<file path="config.mk">
export PLATFORM = asap7
export DESIGN_NAME = instr_fetch_unit_flat
export DESIGN_NICKNAME = d
export VERILOG_FILES = /design/src/rtl/instr_fetch_unit_pkg.sv /design/src/rtl/instr_fetch_unit_if.sv /design/src/rtl/instr_fetch_unit_fetch_fifo.sv /design/src/rtl/instr_fetch_unit.sv /design/src/flat_wrapper.sv
export SDC_FILE = /design/constraint.sdc
export NUM_CORES = 1
export LEC_CHECK = 0
export ABC_CLOCK_PERIOD_IN_PS = 1030
export BUFFER_PORTS_ARGS = -buffer_cell BUFx4_ASAP7_75t_R
export CAP_MARGIN = 5
export CORE_MARGIN = 1.5
export CORE_UTILIZATION = 51
export CORNER = TC
export DETAILED_ROUTE_END_ITERATION = 16
export PLACE_DENSITY = 0.7
export SETUP_SLACK_MARGIN = 5.0
export SLEW_MARGIN = 40
export SYNTH_ARGS = -nofsm -noshare
export SYNTH_HDL_FRONTEND = slang
export SYNTH_SLANG_ARGS = --single-unit
</file>
<file path="constraint.sdc">
# times in ps, capacitances in fF
create_clock -name clk -period 1030 [get_ports clk]
set_input_delay 51.5 -clock clk [delete_from_list [all_inputs] [get_ports clk]]
set_output_delay 51.5 -clock clk [all_outputs]
set_load 0.5 [all_outputs]
</file>
<file path="src/rtl/instr_fetch_unit_pkg.sv">
// Shared fetch-stage types: RV32 opcodes, instruction field positions and the FIFO entry layout.
package instr_fetch_unit_pkg;

  localparam int XLEN               = 32;
  localparam logic [XLEN-1:0] RESET_PC_DEFAULT = 32'h0000_0000;
  localparam int FIFO_DEPTH_DEFAULT = 2;

  typedef enum logic [6:0] {
    OP_LOAD   = 7'h03,
    OP_I      = 7'h13,
    OP_STORE  = 7'h23,
    OP_R      = 7'h33,
    OP_LUI    = 7'h37,
    OP_BRANCH = 7'h63
  } opcode_e;

  localparam int OPCODE_LSB = 0;
  localparam int RD_LSB     = 7;
  localparam int FUNCT3_LSB = 12;
  localparam int RS1_LSB    = 15;
  localparam int RS2_LSB    = 20;
  localparam int FUNCT7_LSB = 25;

  typedef struct packed {
    logic [6:0] funct7;
    logic [4:0] rs2;
    logic [4:0] rs1;
    logic [2:0] funct3;
    logic [4:0] rd;
    logic [6:0] opcode;
  } instr_fields_t;

  // pc in the upper half so the raw 64-bit FIFO word reads as {pc, instr}
  typedef struct packed {
    logic [XLEN-1:0] pc;
    logic [XLEN-1:0] instr;
  } fetch_entry_t;

  function automatic instr_fields_t split_instr(input logic [XLEN-1:0] w);
    instr_fields_t f;
    f.opcode = w[OPCODE_LSB +: 7];
    f.rd     = w[RD_LSB     +: 5];
    f.funct3 = w[FUNCT3_LSB +: 3];
    f.rs1    = w[RS1_LSB    +: 5];
    f.rs2    = w[RS2_LSB    +: 5];
    f.funct7 = w[FUNCT7_LSB +: 7];
    return f;
  endfunction

endpackage

</file>
<file path="src/rtl/instr_fetch_unit_if.sv">
// Fetch-stage bus: instruction memory request/response, ControlUnit redirect/stall and the decoded head.
interface instr_fetch_unit_if;
  import instr_fetch_unit_pkg::*;

  logic            imem_req_valid;
  logic            imem_req_ready;
  logic [XLEN-1:0] imem_req_addr;
  logic            imem_resp_valid;
  logic [XLEN-1:0] imem_resp_data;
  logic            redirect_valid;
  logic [XLEN-1:0] redirect_pc;
  logic            stall;
  logic            instr_valid;
  logic [XLEN-1:0] instr;
  logic [XLEN-1:0] instr_pc;
  logic [6:0]      opcode;
  logic [4:0]      rd;
  logic [2:0]      funct3;
  logic [4:0]      rs1;
  logic [4:0]      rs2;
  logic [6:0]      funct7;

  modport master (
    output imem_req_valid, imem_req_addr,
    output instr_valid, instr, instr_pc, opcode, rd, funct3, rs1, rs2, funct7,
    input  imem_req_ready, imem_resp_valid, imem_resp_data,
    input  redirect_valid, redirect_pc, stall
  );

  modport slave (
    input  imem_req_valid, imem_req_addr,
    input  instr_valid, instr, instr_pc, opcode, rd, funct3, rs1, rs2, funct7,
    output imem_req_ready, imem_resp_valid, imem_resp_data,
    output redirect_valid, redirect_pc, stall
  );

endinterface

</file>
<file path="src/rtl/instr_fetch_unit_fetch_fifo.sv">
// Synchronous FIFO with registered storage, flush and occupancy count; head is a direct storage read.
// Push while full is accepted only together with a pop; flush takes priority over push/pop.
module fetch_fifo #(
  parameter int WIDTH = 64,
  parameter int DEPTH = 2,
  localparam int AW   = $clog2(DEPTH),
  localparam int CW   = $clog2(DEPTH) + 1
) (
  input  logic             clk,
  input  logic             rst_n,
  input  logic             push_i,
  input  logic [WIDTH-1:0] push_dat_i,
  input  logic             pop_i,
  input  logic             flush_i,
  output logic [WIDTH-1:0] head_dat_o,
  output logic [CW-1:0]    count_o,
  output logic             full_o,
  output logic             empty_o
);

  logic [WIDTH-1:0] mem_q [DEPTH];
  logic [AW-1:0]    wr_ptr_q;
  logic [AW-1:0]    rd_ptr_q;
  logic [CW-1:0]    count_q;
  logic             do_push;
  logic             do_pop;

  assign full_o     = (count_q == CW'(DEPTH));
  assign empty_o    = (count_q == '0);
  assign count_o    = count_q;
  assign head_dat_o = mem_q[rd_ptr_q];

  assign do_push = push_i & (~full_o | pop_i);
  assign do_pop  = pop_i & ~empty_o;

  always_ff @(posedge clk or negedge rst_n) begin
    if (!rst_n) begin
      for (int i = 0; i < DEPTH; i++) mem_q[i] <= '0;
      wr_ptr_q <= '0;
      rd_ptr_q <= '0;
      count_q  <= '0;
    end else if (flush_i) begin
      rd_ptr_q <= wr_ptr_q;
      count_q  <= '0;
    end else begin
      if (do_push) begin
        mem_q[wr_ptr_q] <= push_dat_i;
        wr_ptr_q        <= wr_ptr_q + AW'(1);
      end
      if (do_pop) rd_ptr_q <= rd_ptr_q + AW'(1);
      count_q <= count_q + CW'(do_push) - CW'(do_pop);
    end
  end

endmodule

</file>
<file path="src/rtl/instr_fetch_unit.sv">
// Fetch stage: PC register, credit-limited in-order imem requests, tag/instruction buffers, field split.
// Redirect flushes the buffer and drops responses still in flight for the wrong path.
module instr_fetch_unit
  import instr_fetch_unit_pkg::*;
#(
  parameter logic [XLEN-1:0] RESET_PC   = RESET_PC_DEFAULT,
  parameter int              FIFO_DEPTH = FIFO_DEPTH_DEFAULT
) (
  input  logic                clk,
  input  logic                rst_n,
  instr_fetch_unit_if.master  bus
);

  localparam int CW = $clog2(FIFO_DEPTH) + 1;
  localparam logic [XLEN-1:0] PC_ALIGN_MASK = ~XLEN'(3);

  logic [XLEN-1:0] pc_d, pc_q;
  logic [CW-1:0]   inflight_d, inflight_q;
  logic [CW-1:0]   drop_d, drop_q;
  logic            active_q;

  logic [CW-1:0]   ibuf_count, tag_count;
  logic            ibuf_full, ibuf_empty, tag_full, tag_empty;
  logic [2*XLEN-1:0] ibuf_head_dat;
  logic [XLEN-1:0] tag_pc;
  fetch_entry_t    head;
  fetch_entry_t    push_entry;
  instr_fields_t   fields;

  logic            accept, resp, keep, pop;
  logic [CW:0]     credit_used;

  assign pop = ~ibuf_empty & ~bus.stall;

  // A slot freed by this cycle's pop is credited immediately so latency-1 memory streams at 1 instr/cycle.
  assign credit_used = {1'b0, inflight_q} + {1'b0, ibuf_count} - {{CW{1'b0}}, pop};

  assign bus.imem_req_valid = active_q & ~bus.redirect_valid
                            & (credit_used < (CW+1)'(FIFO_DEPTH));
  assign bus.imem_req_addr  = pc_q;

  assign accept = bus.imem_req_valid & bus.imem_req_ready;
  assign resp   = bus.imem_resp_valid;
  assign keep   = resp & (drop_q == '0) & ~bus.redirect_valid;

  always_comb begin
    pc_d       = pc_q;
    inflight_d = inflight_q + CW'(accept) - CW'(resp);
    drop_d     = drop_q;
    if (bus.redirect_valid) begin
      pc_d   = bus.redirect_pc & PC_ALIGN_MASK;
      drop_d = inflight_q - CW'(resp);
    end else begin
      if (accept) pc_d = pc_q + XLEN'(4);
      if (resp && drop_q != '0) drop_d = drop_q - CW'(1);
    end
  end

  always_ff @(posedge clk or negedge rst_n) begin
    if (!rst_n) begin
      pc_q       <= RESET_PC & PC_ALIGN_MASK;
      inflight_q <= '0;
      drop_q     <= '0;
      active_q   <= 1'b0;
    end else begin
      pc_q       <= pc_d;
      inflight_q <= inflight_d;
      drop_q     <= drop_d;
      active_q   <= 1'b1;
    end
  end

  // PCs of accepted requests; popped only by responses that are kept.
  fetch_fifo #(.WIDTH(XLEN), .DEPTH(FIFO_DEPTH)) u_tag_fifo (
    .clk        (clk),
    .rst_n      (rst_n),
    .push_i     (accept),
    .push_dat_i (pc_q),
    .pop_i      (keep),
    .flush_i    (bus.redirect_valid),
    .head_dat_o (tag_pc),
    .count_o    (tag_count),
    .full_o     (tag_full),
    .empty_o    (tag_empty)
  );

  assign push_entry.pc    = tag_pc;
  assign push_entry.instr = bus.imem_resp_data;

  fetch_fifo #(.WIDTH(2*XLEN), .DEPTH(FIFO_DEPTH)) u_ibuf (
    .clk        (clk),
    .rst_n      (rst_n),
    .push_i     (keep),
    .push_dat_i (push_entry),
    .pop_i      (pop),
    .flush_i    (bus.redirect_valid),
    .head_dat_o (ibuf_head_dat),
    .count_o    (ibuf_count),
    .full_o     (ibuf_full),
    .empty_o    (ibuf_empty)
  );

  assign head   = fetch_entry_t'(ibuf_head_dat);
  assign fields = split_instr(head.instr);

  assign bus.instr_valid = ~ibuf_empty;
  assign bus.instr       = head.instr;
  assign bus.instr_pc    = head.pc;
  assign bus.opcode      = fields.opcode;
  assign bus.rd          = fields.rd;
  assign bus.funct3      = fields.funct3;
  assign bus.rs1         = fields.rs1;
  assign bus.rs2         = fields.rs2;
  assign bus.funct7      = fields.funct7;

  a_inflight_bound: assert property (@(posedge clk) disable iff (!rst_n)
    inflight_q <= CW'(FIFO_DEPTH));
  a_drop_bound: assert property (@(posedge clk) disable iff (!rst_n)
    drop_q <= CW'(FIFO_DEPTH));
  a_tags_match: assert property (@(posedge clk) disable iff (!rst_n)
    tag_count == inflight_q - drop_q);
  a_tag_no_overflow: assert property (@(posedge clk) disable iff (!rst_n)
    !(accept && tag_full));
  a_tag_no_underflow: assert property (@(posedge clk) disable iff (!rst_n)
    !(keep && tag_empty));
  a_ibuf_no_overflow: assert property (@(posedge clk) disable iff (!rst_n)
    !(keep && ibuf_full && !pop));

endmodule
</file>
<file path="src/flat_wrapper.sv">
// flat-port wrapper written by rule: the top's interface ports become plain ports
module instr_fetch_unit_flat import instr_fetch_unit_pkg::*;
#(
  parameter logic [XLEN-1:0] RESET_PC   = RESET_PC_DEFAULT,
  parameter int              FIFO_DEPTH = FIFO_DEPTH_DEFAULT
)
  (clk, rst_n, bus_imem_req_valid, bus_imem_req_addr, bus_instr_valid, bus_instr, bus_instr_pc, bus_opcode, bus_rd, bus_funct3, bus_rs1, bus_rs2, bus_funct7, bus_imem_req_ready, bus_imem_resp_valid, bus_imem_resp_data, bus_redirect_valid, bus_redirect_pc, bus_stall);
  instr_fetch_unit_if bus_i ();
  input  logic clk;
  input  logic rst_n;
  output wire logic [$bits(bus_i.imem_req_valid)-1:0] bus_imem_req_valid;
  output wire logic [$bits(bus_i.imem_req_addr)-1:0] bus_imem_req_addr;
  output wire logic [$bits(bus_i.instr_valid)-1:0] bus_instr_valid;
  output wire logic [$bits(bus_i.instr)-1:0] bus_instr;
  output wire logic [$bits(bus_i.instr_pc)-1:0] bus_instr_pc;
  output wire logic [$bits(bus_i.opcode)-1:0] bus_opcode;
  output wire logic [$bits(bus_i.rd)-1:0] bus_rd;
  output wire logic [$bits(bus_i.funct3)-1:0] bus_funct3;
  output wire logic [$bits(bus_i.rs1)-1:0] bus_rs1;
  output wire logic [$bits(bus_i.rs2)-1:0] bus_rs2;
  output wire logic [$bits(bus_i.funct7)-1:0] bus_funct7;
  input wire logic [$bits(bus_i.imem_req_ready)-1:0] bus_imem_req_ready;
  input wire logic [$bits(bus_i.imem_resp_valid)-1:0] bus_imem_resp_valid;
  input wire logic [$bits(bus_i.imem_resp_data)-1:0] bus_imem_resp_data;
  input wire logic [$bits(bus_i.redirect_valid)-1:0] bus_redirect_valid;
  input wire logic [$bits(bus_i.redirect_pc)-1:0] bus_redirect_pc;
  input wire logic [$bits(bus_i.stall)-1:0] bus_stall;
  assign bus_imem_req_valid = bus_i.imem_req_valid;
  assign bus_imem_req_addr = bus_i.imem_req_addr;
  assign bus_instr_valid = bus_i.instr_valid;
  assign bus_instr = bus_i.instr;
  assign bus_instr_pc = bus_i.instr_pc;
  assign bus_opcode = bus_i.opcode;
  assign bus_rd = bus_i.rd;
  assign bus_funct3 = bus_i.funct3;
  assign bus_rs1 = bus_i.rs1;
  assign bus_rs2 = bus_i.rs2;
  assign bus_funct7 = bus_i.funct7;
  assign bus_i.imem_req_ready = bus_imem_req_ready;
  assign bus_i.imem_resp_valid = bus_imem_resp_valid;
  assign bus_i.imem_resp_data = bus_imem_resp_data;
  assign bus_i.redirect_valid = bus_redirect_valid;
  assign bus_i.redirect_pc = bus_redirect_pc;
  assign bus_i.stall = bus_stall;
  instr_fetch_unit #(.RESET_PC(RESET_PC), .FIFO_DEPTH(FIFO_DEPTH)) u_core (.clk(clk), .rst_n(rst_n), .bus(bus_i));
endmodule
</file>
==> flow_results.org, run 1 <==
** Status
- Status :: finished, final reports clean

** Global route
- Remaining Overflow, GRT :: 0
- The via count of the first global-routing pass was around 11000.
- The first global-routing pass estimated 5770 um of wire.
- Largest net degree at the start of global routing :: 94
- GRT Resource Usage Total :: under 10%

** Worst setup path
- For this run, the slowest stage of the critical path takes 93 ps.
- Among all stages on the critical path, the largest delay is contributed by AND5x1_ASAP7_75t_R.
- R2R cell count :: 6
- The critical path is of the input port to flop type.
- Reg2Reg Launch Point :: u_core.u_ibuf.count_o[1]
- For the worst setup path, the data required time is about 1100 ps.
- The signal on the critical path passes through BUFx4, INVx1, BUFx6f, BUFx6f, AND4x1, OR3x1, AND5x1, BUFx3, OA21x2.
- Critical Path AT :: 562 ps
- By instance count, the cell type seen most on the critical path is BUFx6f_ASAP7_75t_R.
- Endpoint kind of the worst setup timing path :: flop
- Reg2Reg Setup Slack :: ~560 ps
- Along the worst path, the maximum fanout reaches between 40 and 50.
- In this run the critical register-to-register path is captured at u_core.u_tag_fifo.mem_q[2].
- Startpoint types :: input port

** Logic synthesis
- The cell count after synthesis came out at about 1300.
- The cell area that synthesis handed to floorplanning was between 150 and 200 um^2.
- Synthesized area per cell :: about 0.14 um^2
- For this run, the number of Yosys warnings is 1.
- Most common flop cell mapped by yosys :: DFFASRHQNx1_ASAP7_75t_R
- Counting flops and latches in the post-synthesis netlist gives about 230.
- Number of distinct library cells after synthesis :: 34
- Asr flop ratio synth :: between 90% and 100%
- Sequential-to-total area share from yosys stat :: about half

** Layout
- Measured on the finished design, the core utilization comes to approximately two thirds.
- Total of fill cells in the finished design :: ~1900
- The post-route netlist has 34.1% of its cells at a drive strength greater than 1.
- At the end of the flow, the number of nets in the layout was about 1800.
- Final antenna diode count :: 0
- Layout overhead on the synthesized area :: 26.9%

** Placed design
- Final estimated routing congestion in global placement :: 0.541
- Pre-CTS WS :: 448 ps
- In this run the tool buffered the top-level ports with 193 buffer cells.
- Half-perimeter wire length of the detailed placement result :: 2450 um

** Run
- Number of max-cap violations :: 0

** Worst hold path
- In this run the most critical hold path is launched from bus_redirect_pc[25].
- Along the worst hold path, the cell count comes to 4.
- In this run the worst hold path is classified as input port to flop.
- Sink of the worst hold path :: u_core.bus.imem_req_addr[25]

** Timing
- Min Clock Period, post-route :: about 480 ps
- Number of endpoints with negative hold slack in the final report :: 0
- Setup violation total in the final timing report :: 0
- Relative slew margins :: between 50% and 60%
- At the pin with the least slew margin, the transition time is roughly 160 ps.
- Setup slack on the critical path of the routed design comes to about 550 ps.
- Count of pins over their slew limit :: 0
- Setup TNS :: 0 ps
- Static timing analysis puts the maximum clock frequency at just over 2000 MHz.
- Setup repair after global routing left no endpoint under its margin.
- Max Clock Skew :: 8.72 ps
- Hold timing on the final database bottoms out at a slack of roughly 9 ps.
- Share of the clock period used by the worst path :: a little under half

** Die
- 200 I/O pins were placed.
- Area of the die :: between 400 and 500 um^2
- Starting density of the core :: 51.6%
- After floorplanning, the core was divided into just under 70 placement rows.
- Width of the chip :: between 20 and 25 um
- The floorplan step defined a core boundary enclosing around 340 um^2.
- Die extent in y :: between 20 and 25 um

** Detailed routing
- Signal routing reaches up to M5.
- In this run the remaining antenna-violating nets after routing total 0.
- Mean number of vias per cell :: 6.64
- Summed over all nets, wire length on M3 after detailed routing comes to between 1500 and 2000 um.
- After detailed routing, the number of remaining DRC violations is 0.
- Count of vias placed by the detailed router :: ~13000
- The first detailed-routing pass took 4 iterations.
- Total length of routed M4 wires :: between 300 and 400 um
- The detailed router put a total of 1490 um of wire on M2.
- The routed design has 3620 um of wire.
- After detailed routing, the average wire length per cell comes to 1.91 um.
- Starting DRC count in detailed routing :: around 250

** Pwr
- For this design the static power due to leakage is ~160 nW.
- Max VDD drop :: approximately 1900 uV
- Dividing total power by cell area gives a power density of ~6000 nW/um^2.
- Summing internal, switching and leakage power gives roughly 1.4 mW.

** Clock tree
- Clock-pin transition on the worst setup and hold timing paths :: ~15 ps
- TritonCTS buffer count :: 28
- Hold-fix buffers, CTS :: 105
- TritonCTS built the clock tree.
- The tree is rooted in a BUFx4_ASAP7_75t_R.
- Source-to-sink clock delay at the later pin of the worst-skew pair :: between 100 and 150 ps
- H-Tree Level Count :: 1
- For this design, the sink count on the clock tree is 227.
- Post-CTS setup-driven buffer insertion count :: 0
- Clk buf depth :: 3
[area by class of cell]
type | instances | area [um^2] | share of cell area (%)
Clock buffer | 49 | 7.32 | 3.29
Clock inverter | 1 | 0.0729 | 0.0327
Inverter | 144 | 6.30 | 2.83
Multi-Input combinational cell | 766 | 73.7 | 33.1
Sequential cell | 227 | 86.1 | 38.7
Tap cell | 136 | 3.97 | 1.78
Tie cell | 232 | 10.1 | 4.56
Timing Repair Buffer | 338 | 35.0 | 15.7
[how the worst max path moves through the flow]
stage | start | end | slack [ps]
2_1_floorplan | u_core.bus.imem_req_addr[2] | u_core.bus.imem_req_addr[25] | 670
3_3_place_gp | bus_redirect_valid | u_core.u_tag_fifo.mem_q[5] | 449
3_5_place_dp | bus_redirect_valid | u_core.u_tag_fifo.mem_q[5] | 448
4_1_cts | bus_redirect_valid | u_core.u_tag_fifo.mem_q[3] | 551
5_1_grt | bus_redirect_valid | u_core.u_tag_fifo.mem_q[4] | 537
6_report | bus_redirect_valid | u_core.u_tag_fifo.mem_q[2] | 545
[cell families (layout without fill, tap and decap cells)]
| logic type | Yosys count | after routing | share of synthesized area (%) |
|---|---|---|---|
| xor gates and xnor gates | 9 | 9 | 0.823 |
| DFF | 227 | 227 | 49.0 |
| AOI/OAI and AO/OA | 381 | 381 | 22.1 |
| other | 2 | 232 | 0.0499 |
| and+or+nand+nor | 376 | 376 | 19.1 |
| buffers and inverters | 269 | 532 | 8.88 |
[placed cells by master (no fill, tap or decap), types with 4 or more instances in the layout]
| cell type | n |
|---|---|
| DFFASRHQNx1_ASAP7_75t_R | 227 |
| INVx1_ASAP7_75t_R | 144 |
| BUFx6f_ASAP7_75t_R | 10 |
| OA21x2_ASAP7_75t_R | 130 |
| AND4x1_ASAP7_75t_R | 5 |
| TIELOx1_ASAP7_75t_R | 4 |
| BUFx4_ASAP7_75t_R | 197 |
| AO22x1_ASAP7_75t_R | 10 |
| AO21x1_ASAP7_75t_R | 163 |
| AO31x2_ASAP7_75t_R | 4 |
| BUFx16f_ASAP7_75t_R | 7 |
| BUFx3_ASAP7_75t_R | 7 |
| TIEHIx1_ASAP7_75t_R | 228 |
| OAI21x1_ASAP7_75t_R | 11 |
| BUFx24_ASAP7_75t_R | 4 |
| AO32x1_ASAP7_75t_R | 13 |
| BUFx8_ASAP7_75t_R | 33 |
| XNOR2x2_ASAP7_75t_R | 6 |
| OA211x2_ASAP7_75t_R | 8 |
| NOR2x1_ASAP7_75t_R | 137 |
| AND2x2_ASAP7_75t_R | 45 |
| BUFx2_ASAP7_75t_R | 121 |
| OR3x1_ASAP7_75t_R | 22 |
| NAND2x1_ASAP7_75t_R | 126 |
| AOI21x1_ASAP7_75t_R | 36 |
| AND3x1_ASAP7_75t_R | 7 |
| OR4x1_ASAP7_75t_R | 15 |
| OR2x2_ASAP7_75t_R | 9 |
[state kept, by name, summed over array words and instances, names as in the netlist]
register,count
u_core.u_tag_fifo.wr_ptr_q,1
u_core.active_q,1
u_core.u_ibuf.wr_ptr_q,1
u_core.drop_q,2
u_core.u_ibuf.rd_ptr_q,1
u_core.u_ibuf.mem_q,124
u_core.u_ibuf.count_o,2
u_core.u_tag_fifo.mem_q,60
u_core.u_tag_fifo.rd_ptr_q,1
u_core.bus.imem_req_addr,30
u_core.inflight_q,2
u_core.u_tag_fifo.count_o,2
[cell usage after synthesis, types with 4 or more instances]
library cell             number  share of area (%)
AND2x2_ASAP7_75t_R           45                2.2
OR4x1_ASAP7_75t_R            15               0.87
AO21x1_ASAP7_75t_R          163                8.1
AND4x1_ASAP7_75t_R            5               0.29
OR2x2_ASAP7_75t_R             9               0.45
OAI21x1_ASAP7_75t_R          11               0.73
BUFx2_ASAP7_75t_R           122                5.1
AO32x1_ASAP7_75t_R           13               0.86
DFFASRHQNx1_ASAP7_75t_R     227                 49
OA21x2_ASAP7_75t_R          130                7.6
NAND2x1_ASAP7_75t_R         126                6.3
NOR2x1_ASAP7_75t_R          137                6.8
INVx1_ASAP7_75t_R           144                3.6
AO31x2_ASAP7_75t_R            4               0.53
AOI21x1_ASAP7_75t_R          36                2.4
AND3x1_ASAP7_75t_R            7               0.35
OA211x2_ASAP7_75t_R           8               0.53
AO22x1_ASAP7_75t_R           10               0.75
XNOR2x2_ASAP7_75t_R           6               0.55
OR3x1_ASAP7_75t_R            22                1.1
[layer usage]
| layer | vias to the layer above | global-route usage (%) |
|---|---|---|
| M7 | - | 0 |
| M6 | 0 | 0 |
| M5 | 0 | 1.64 |
| M4 | 104 | 2.40 |
| M3 | 664 | 17.8 |
| M2 | 7010 | 23.7 |
| M1 | 4786 | - |
[power breakdown]
group	leakage, nW	internal (mW)	switching (mW)
registers	40.7	0.429	0.0945
clock network	9.75	0.132	0.0911
logic	109	0.371	0.235
[metrics by stage]
stage	cells	instance area, um^2
6_report	1893	223
5_1_grt	1893	223
4_1_cts	1875	219
3_5_place_dp	1720	203
3_3_place_gp	1709	201
2_1_floorplan	1494	186
[worst max-delay path, delay by kind of cell]
family / cells / cell delay [ps]
buffers and inverters: 5 / 247
AND/OR/NAND/NOR: 3 / 186
AO/OA/AOI/OAI: 1 / 45
Power figures use the tool's default switching activity.
==> inputs of run 2 (changes only) <==
Settings changed: ABC_CLOCK_PERIOD_IN_PS 1030 to 445, PLACE_DENSITY 0.7 to 0.73.
Clock period 1030 ps to 445 ps, I/O delays scaled along.
==> run 2 against run 1 <==
  * The flow now finishes with violations (slew limit, setup timing)
  * Global-route usage rose by 0.19 points
  * Via count rose by 3.9%
  * Combinational power rose by 140%
  * Clock power rose by 110%
  * Sequential power rose by 130%
  * Core utilization rose by 1.7 points
  * Cell area rose by 2.7%
  * Routed wire length rose by 2.4%
  * Clock skew fell by 0.11 ps
  * Worst hold slack got worse by 3.4 ps
  * Critical path depth fell by 5
  * Register-to-register slack got worse by 530 ps
  * Critical endpoint is now bus_instr_pc[8]
==> flow_results.org, run 2 (same netlist as run 1, synthesis figures left out) <==
** Worst setup path
- Endpoint kind of the worst setup timing path :: output pin (was flop)
- Destination of the worst register-to-register timing path :: u_core.bus.imem_req_addr[28] (was u_core.u_tag_fifo.mem_q[2])
- Critical path cell sequence: BUFx10, NAND2x1, OA21x2, BUFx4 (was BUFx4, INVx1, BUFx6f, BUFx6f, AND4x1, OR3x1, AND5x1, BUFx3, OA21x2).
- The top fanout value on the critical path came to 98 (was 48).
- The critical path data required time is 423 ps (was 1107 ps).
- Critical Path AT :: 426 ps (was 562 ps)
- Critical setup path kind :: flop to output pin (was input port to flop)
- R2R cell count :: 6 (unchanged)
- Slowest library cell on the worst path :: DFFASRHQNx1_ASAP7_75t_R (was AND5x1_ASAP7_75t_R)
- The origin of the worst setup path is u_core.u_ibuf.rd_ptr_q (was bus_redirect_valid).
- Reg2Reg Setup Slack :: 30 ps (was 563 ps)
- The startpoint of the worst register-to-register path is u_core.bus.imem_req_addr[2] (was u_core.u_ibuf.count_o[1]).
- The stage delay of the slowest cell on the critical path was 74 ps (was 93 ps).
- The critical path startpoint category is a flop (was input port).

** Placed design
- Placement-stage cell area :: 204 um^2 (was 203 um^2)
- Pre-CTS WS :: 46.4 ps (was 448 ps)
- The final HPWL from detailed placement came to 2460 um (was 2450 um).
- DP Cell Count :: 1722 (was 1720)
- Final estimated routing congestion in global placement :: 0.546 (was 0.541)
- Quantity of I/O buffers inserted on ports :: 193 (unchanged)

** Clock tree
- The CTS sink count was 227 (unchanged).
- The number of setup buffers added after CTS was 0 (unchanged).
- Clock tree from TritonCTS :: done (unchanged)
- H-Tree Level Count :: 1 (unchanged)
- Clock root buffer :: BUFx4_ASAP7_75t_R (unchanged)
- The TritonCTS buffer count was 28 (unchanged).
- The number of buffers between clock root and the deepest sink is 3 (unchanged).
- Post-CTS sizing :: 0
- The clock latency reported for the late side of the worst-skew pair came to 99 ps (was 101 ps).
- The clock slew at the register clock pins of the worst setup and hold paths was 15 ps (about the same).

** Timing
- Relative slew margins :: -3.79% (was 50.4%)
- The total negative slack for setup checks is -8.26 ps (was 0 ps).
- After layout, the worst path uses 101% of the clock period.
- Setup violation total in the final timing report :: 6 (was 0)
- The number of failing hold endpoints at the final stage was 0 (unchanged).
- RSZ-0062 raised after global routing: false (unchanged).
- For this run, the top clock speed supported by timing is around 2200 MHz.
- Counting I/O delays and the setup requirement, the final critical path takes between 400 and 500 ps.
- The count of pins over their slew limit is 28 (was 0).
- Transition at the pin with the smallest max-transition slack :: 332 ps (was 159 ps)
- Hold Worst Slack :: 5.73 ps (was 9.09 ps)
- The final worst-path setup slack is -3.57 ps (was 545 ps).
- The worst clock skew is 8.61 ps (was 8.72 ps).

** Detailed routing
- Total Routed Length :: 3710 um (was 3620 um)
- Wirelength per Cell :: 1.83 um (was 1.91 um)
- The detail-routed via count per cell is 6.46 (was 6.64).
- 1st-pass router iterations :: 4 (unchanged)
- Starting DRC count in detailed routing :: 201 (was 246)
- Count of vias placed by the detailed router :: 13100 (was 12600)
- Final antenna-violating net count :: 0 (unchanged)
- The number of DRC violations after detailed routing was 0 (unchanged).

** Layout
- Nets :: 1944 (was 1807)
- The summed area of non-filler cells in the final layout came to 229 um^2 (was 223 um^2).
- Final antenna diode count :: 0 (unchanged)
- The most flop-heavy register was u_core.u_ibuf.mem_q (unchanged).
- Layout overhead on the synthesized area :: 30.3% (was 26.9%)
- Highest-count cells in the layout ignoring fill and taps :: BUFx2_ASAP7_75t_R, TIEHIx1_ASAP7_75t_R, DFFASRHQNx1_ASAP7_75t_R, BUFx4_ASAP7_75t_R, AO21x1_ASAP7_75t_R (was TIEHIx1_ASAP7_75t_R, DFFASRHQNx1_ASAP7_75t_R, BUFx4_ASAP7_75t_R, AO21x1_ASAP7_75t_R, INVx1_ASAP7_75t_R)
- The post-route non-filler standard cell count was 2023 (was 1893).
- The final core utilization is 67.2% (was 65.5%).
- The flip-flop count of the largest register after layout came to 124 (unchanged).
- The number of fill cells is 1727 (was 1872).
- The fraction of final layout cells sized beyond drive strength 1 is 38.7% (was 34.1%).
- Most frequent standard cell in the layout excluding fill and tap cells :: BUFx2_ASAP7_75t_R (was TIEHIx1_ASAP7_75t_R)

** Status
- The final reports fail on slew limit, setup timing.
- Status :: finished with violations (was finished, final reports clean)

** Worst hold path
- Hold depth :: 5 (was 4)
- The origin of the worst min-delay path was bus_imem_resp_data[22] (was bus_redirect_pc[25]).
- Worst hold path class :: input port to flop (unchanged)
- The worst-case hold path end point was u_core.u_ibuf.mem_q[86] (was u_core.bus.imem_req_addr[25]).

** Pwr
- The standby leakage power came to 160 nW (about the same).
- Total power of the final layout :: 3.12 mW (was 1.35 mW)
- Max VDD drop :: 4200 uV (was 1900 uV)
- Total power per unit cell area :: 13700 nW/um^2 (was 6070 nW/um^2)

** Global route
- The via count of the first global-routing pass was 11800 (was 11400).
- The maximum number of pins on one net before global-route repair is 99 (was 94).
- The final global-route overflow total is 0 (unchanged).
- Wire length of the first global-routing pass :: 5900 um (was 5770 um)
- GRT Resource Usage Total :: 9.44% (was 9.25%)

** Die
- Core area :: 340 um^2 (unchanged)
- The number of placed I/O pins is 200 (unchanged).
- Area of the die :: 464 um^2 (unchanged)
- Rows :: 68 (unchanged)
- Starting density of the core :: 51.6% (unchanged)
- The horizontal die dimension is 21.5 um (unchanged).
- The die outline height was 21.5 um (unchanged).

** Run
- Number of max-cap violations :: 0 (unchanged)
run 2: cell types whose count changed in the layout (fill, tap and decap cells not counted), sizes merged:
cell	before	now
BUF	387	517
run 2: worst max path at each step:
stage                                         endpoint  cells after the start
final                                  bus_instr_pc[8]                      4
after global routing      u_core.bus.imem_req_addr[23]                      6
after CTS                 u_core.bus.imem_req_addr[23]                      6
after detailed placement  u_core.bus.imem_req_addr[31]                      6
after global placement    u_core.bus.imem_req_addr[31]                      6
after floorplan           u_core.bus.imem_req_addr[25]                      7
run 2: final cells by class:
| cell class | instances | area [um^2] | share of cell area (%) |
|---|---|---|---|
| multi-input combinational | 766 | 73.7 | 32.3 |
| clock buffer | 42 | 6.14 | 2.69 |
| sequential | 227 | 86.1 | 37.6 |
| tap | 136 | 3.97 | 1.74 |
| tie | 232 | 10.1 | 4.44 |
| inverter | 144 | 6.30 | 2.76 |
| clock inverter | 1 | 0.102 | 0.0447 |
| timing repair buffer | 475 | 42.1 | 18.4 |
run 2: repair_timing:
action                                  CTS  global route
endpoints found under the hold margin   211            18
endpoints found under the setup margin    0             0
hold buffers                            240            18
run 2: power by group:
group          switching (mW)  total (mW)  leakage [nW]  internal [mW]
clock                   0.202       0.458          8.16          0.256
combinational           0.560        1.45           112          0.889
sequential              0.221        1.21          40.7          0.992
run 2: worst max-delay path: cells and delay by family (launching register included):
family / cells / cell delay [ps]
AND/OR/NAND/NOR: 1 / 57
buffers and inverters: 2 / 65
AO/OA/AOI/OAI: 1 / 31
flip-flops: 1 / 74
run 2: per-layer routing:
metal	up-vias	global-route usage, %	wire length, um	part of all wire [%]
M1	5053	-	-	-
M2	7153	23.0	1450	39
M3	745	19.1	1780	48
M4	109	2.64	394	11
M5	0	1.56	84	2.3
M6	0	0	0	0
M7	-	0	0	0
==> inputs of run 3 (changes only) <==
Settings changed: ABC_CLOCK_PERIOD_IN_PS 445 to 560, PLACE_DENSITY 0.73 to 0.7, SYNTH_HIERARCHICAL from default to 1, SYNTH_MINIMUM_KEEP_SIZE from default to 0, TNS_END_PERCENT from default to 5.
Clock period 445 ps to 560 ps, I/O delays scaled along.
==> run 3 against run 2 <==
  * The flow now finishes without violations
  * Via count increased by 8.7%
  * Final cell count decreased by 0.99%
  * Die area increased by 4.6%
  * Worst hold slack got worse by 0.63 ps
  * First-iteration DRC count increased by 26%
  * Non-clock buffer count decreased by 67
  * Critical path type is now flop to flop
==> flow_results.org, run 3 <==
** Status
- Status: finished, final reports clean (was finished with violations).

** Clock tree
- The H-tree depth is 1 (unchanged).
- Hold-fix buffers, CTS :: 182 (was 240)
- The clock root buffer was BUFx4_ASAP7_75t_R (unchanged).
- Clk buf depth :: 3 (unchanged)
- The clock tree from TritonCTS was done (unchanged).
- The clock slew at the register clock pins of the worst setup and hold paths was 16 ps (was 15 ps).
- The total of cells resized after clock tree synthesis was 0 (unchanged).
- TritonCTS sink count :: 235 (was 227)
- TritonCTS buffer count :: 28 (unchanged)
- Source-to-sink clock delay at the later pin of the worst-skew pair :: 101 ps (was 99 ps)
- Post-CTS setup-driven buffer insertion count :: 0 (unchanged)

** Worst setup path
- Endpoint kind of the worst setup timing path :: flop (was output pin)
- The critical path data required time is 639 ps (was 423 ps).
- The type of the worst setup path is flop to flop (was flop to output pin).
- Startpoint types :: flop (unchanged)
- The arrival time at the worst endpoint came to 539 ps (was 426 ps).
- CP max FO :: 34 (was 98)

** Placed design
- The final weighted congestion in routability-driven placement came to 0.542 (was 0.546).
- The post-placement worst setup slack was 113 ps (was 46.4 ps).
- Half-perimeter wire length of the detailed placement result :: 2710 um (was 2460 um)
- Quantity of I/O buffers inserted on ports :: 195 (was 193)

** Timing
- For the finished layout, the period the worst path requires is 460 ps.
- Setup ws final :: 99.9 ps (was -3.57 ps)
- Relative slew margins :: 39.8% (was -3.79%)
- Transition at the pin with the smallest max-transition slack :: 193 ps (was 332 ps)
- Max Clock Skew :: 8.61 ps (about the same)
- For this run, the top clock speed supported by timing is 2170 MHz.
- Count of pins over their slew limit :: 0 (was 28)
- Setup TNS :: 0 ps (was -8.26 ps)
- RSZ-0062 raised after global routing: false (unchanged).
- The number of failing hold endpoints at the final stage is 0 (unchanged).
- The count of endpoints failing setup in the final report came to 0 (was 6).
- The worst path uses between 80 and 90% of the clock period.

** Detailed routing
- The first-pass iteration count of the detailed router is 6 (was 4).
- The wire length after detailed routing is 4290 um (was 3710 um).
- Post-route M2 wirelength :: 1650 um (was 1450 um)
- The highest layer used for signal routing is M5 (unchanged).
- The DRC violation total after the first TritonRoute iteration came to 253 (was 201).
- The wire length per cell after detailed routing is 2.14 um (was 1.83 um).
- Mean number of vias per cell :: 7.08 (was 6.46)
- The vias after detailed routing is 14200 (was 13100).
- Number of remaining DRC errors :: 0 (unchanged)
- Total length of routed M4 wires :: 417 um (was 394 um)
- The routed length on M3 was 2120 um (was 1780 um).
- The number of antenna-violating nets in the routed design was 0 (unchanged).

** Global route
- The first-pass GRT wire length is 6690 um (was 5900 um).
- GRT Resource Usage Total :: 10.4% (was 9.44%)
- Remaining Overflow, GRT :: 0 (unchanged)
- Largest net degree at the start of global routing :: 131 (was 99)
- Number of global-route vias before repair :: 13000 (was 11800)

** Layout
- Final antenna diode count :: 0 (unchanged)
- Highest-count cells in the layout ignoring fill and taps: TIEHIx1_ASAP7_75t_R, DFFASRHQNx1_ASAP7_75t_R, OA21x2_ASAP7_75t_R, BUFx2_ASAP7_75t_R, BUFx4_ASAP7_75t_R (was BUFx2_ASAP7_75t_R, TIEHIx1_ASAP7_75t_R, DFFASRHQNx1_ASAP7_75t_R, BUFx4_ASAP7_75t_R, AO21x1_ASAP7_75t_R).
- The final core utilization is 65.0% (was 67.2%).
- The most flop-heavy register was u_core/u_ibuf/mem_q (was u_core.u_ibuf.mem_q).
- Most frequent standard cell in the layout excluding fill and tap cells :: TIEHIx1_ASAP7_75t_R (was BUFx2_ASAP7_75t_R)
- Nets :: 1920 (was 1944)
- Layout overhead on the synthesized area :: 26.3% (was 30.3%)
- The fraction of final layout cells sized beyond drive strength 1 came to 41.5% (was 38.7%).
- The flip-flop count of the largest register after layout came to 128 (was 124).

** Die
- Core area :: 359 um^2 (was 340 um^2)
- Starting density of the core :: 51.5% (was 51.6%)
- Width of the chip :: 22.0 um (was 21.5 um)
- The number of placed I/O pins was 200 (unchanged).
- The die area was 486 um^2 (was 464 um^2).
- Rows :: 70 (was 68)
- The die outline height is 22.0 um (was 21.5 um).

** Logic synthesis
- The synthesized cell area was 185 um^2 (was 175 um^2).
- Count of yosys warnings during synthesis :: 35 (was 1)
- Gate count after technology mapping :: 1301 (was 1264)
- Synthesized area per cell :: 0.142 um^2 (was 0.139 um^2)

** Pwr
- The worst IR drop on VDD came to 3200 uV (was 4200 uV).
- The power per cell area was 10800 nW/um^2 (was 13700 nW/um^2).
- The standby leakage power came to 170 nW (was 160 nW).

** Worst hold path
- Worst hold path class :: input port to flop (unchanged)

** Run
- Number of max-cap violations :: 0 (unchanged)
run 3: changes by cell type in the layout (fill, tap and decap cells not counted), moves of 22 or more:
cell / previous run / this run
OR3x1_ASAP7_75t_R: 22 / 113
NOR2x1_ASAP7_75t_R: 137 / 13
AOI21x1_ASAP7_75t_R: 36 / 93
AO21x2_ASAP7_75t_R: 0 / 70
BUFx2_ASAP7_75t_R: 268 / 199
NAND2x1_ASAP7_75t_R: 126 / 104
OA21x2_ASAP7_75t_R: 130 / 200
AO21x1_ASAP7_75t_R: 163 / 72
AND2x2_ASAP7_75t_R: 45 / 7
run 3: cell type report:
cell class	instances	area (um^2)
clock buffer	43	5.98
timing repair buffer	408	38.7
multi-input combinational	773	77.8
tie	242	10.6
sequential	235	89.1
tap	140	4.08
inverter	162	7.28
fill	1904	126
run 3: worst max-delay path, stage by stage, from the launching register on:
cell,delay (ps)
DFFASRHQNx1_ASAP7_75t_R,81
AND2x2_ASAP7_75t_R,37
OR2x2_ASAP7_75t_R,28
INVx1_ASAP7_75t_R,27
OAI21x1_ASAP7_75t_R,18
AOI221x1_ASAP7_75t_R,31
NAND2x2_ASAP7_75t_R,23
INVx3_ASAP7_75t_R,20
AND3x1_ASAP7_75t_R,31
BUFx6f_ASAP7_75t_R,33
AND2x4_ASAP7_75t_R,56
AO21x2_ASAP7_75t_R,32
run 3: through the flow:
step,cell area [um^2],instances,power [mW],hold slack (ps)
final,233,2003,2.53,5.11
after global routing,233,2003,2.62,-0.0236
after CTS,231,1993,2.53,1.13
after detailed placement,212,1768,2.12,32.1
after global placement,211,1764,2.09,32.3
after floorplan,195,1539,1.78,6.84
run 3: worst paths after layout:
kind / start / to / slack, ps / cells after the start
setup / recovery: u_core/u_ibuf/count_o[1] / u_core/u_tag_fifo/mem_q[45] / 100 / 11
hold / removal: bus_redirect_pc[25] / u_core/bus.imem_req_addr[25] / 5 / 5
setup reg to reg: u_core/u_ibuf/count_o[1] / u_core/u_tag_fifo/mem_q[45] / 100 / 11
hold reg to reg: u_core/u_ibuf/wr_ptr_q / u_core/u_ibuf/wr_ptr_q / 67 / 1
max in group asynchronous: rst_n / u_core/u_ibuf/mem_q[7] / 427 / 9
min in group asynchronous: rst_n / u_core/u_ibuf/mem_q[118] / 9 / 6
run 3: where the power goes:
part | leakage (nW) | total, mW | switching (mW) | internal, mW
sequential | 42.7 | 0.970 | 0.145 | 0.825
clock | 7.69 | 0.363 | 0.169 | 0.194
combinational | 119 | 1.20 | 0.460 | 0.737
run 3: per-layer routing:
layer,global-route usage [%],up-vias
M4,2.73,128
M5,1.67,0
M1,-,5199
M6,0,0
M2,24.8,7956
M7,0,-
M3,21.5,908
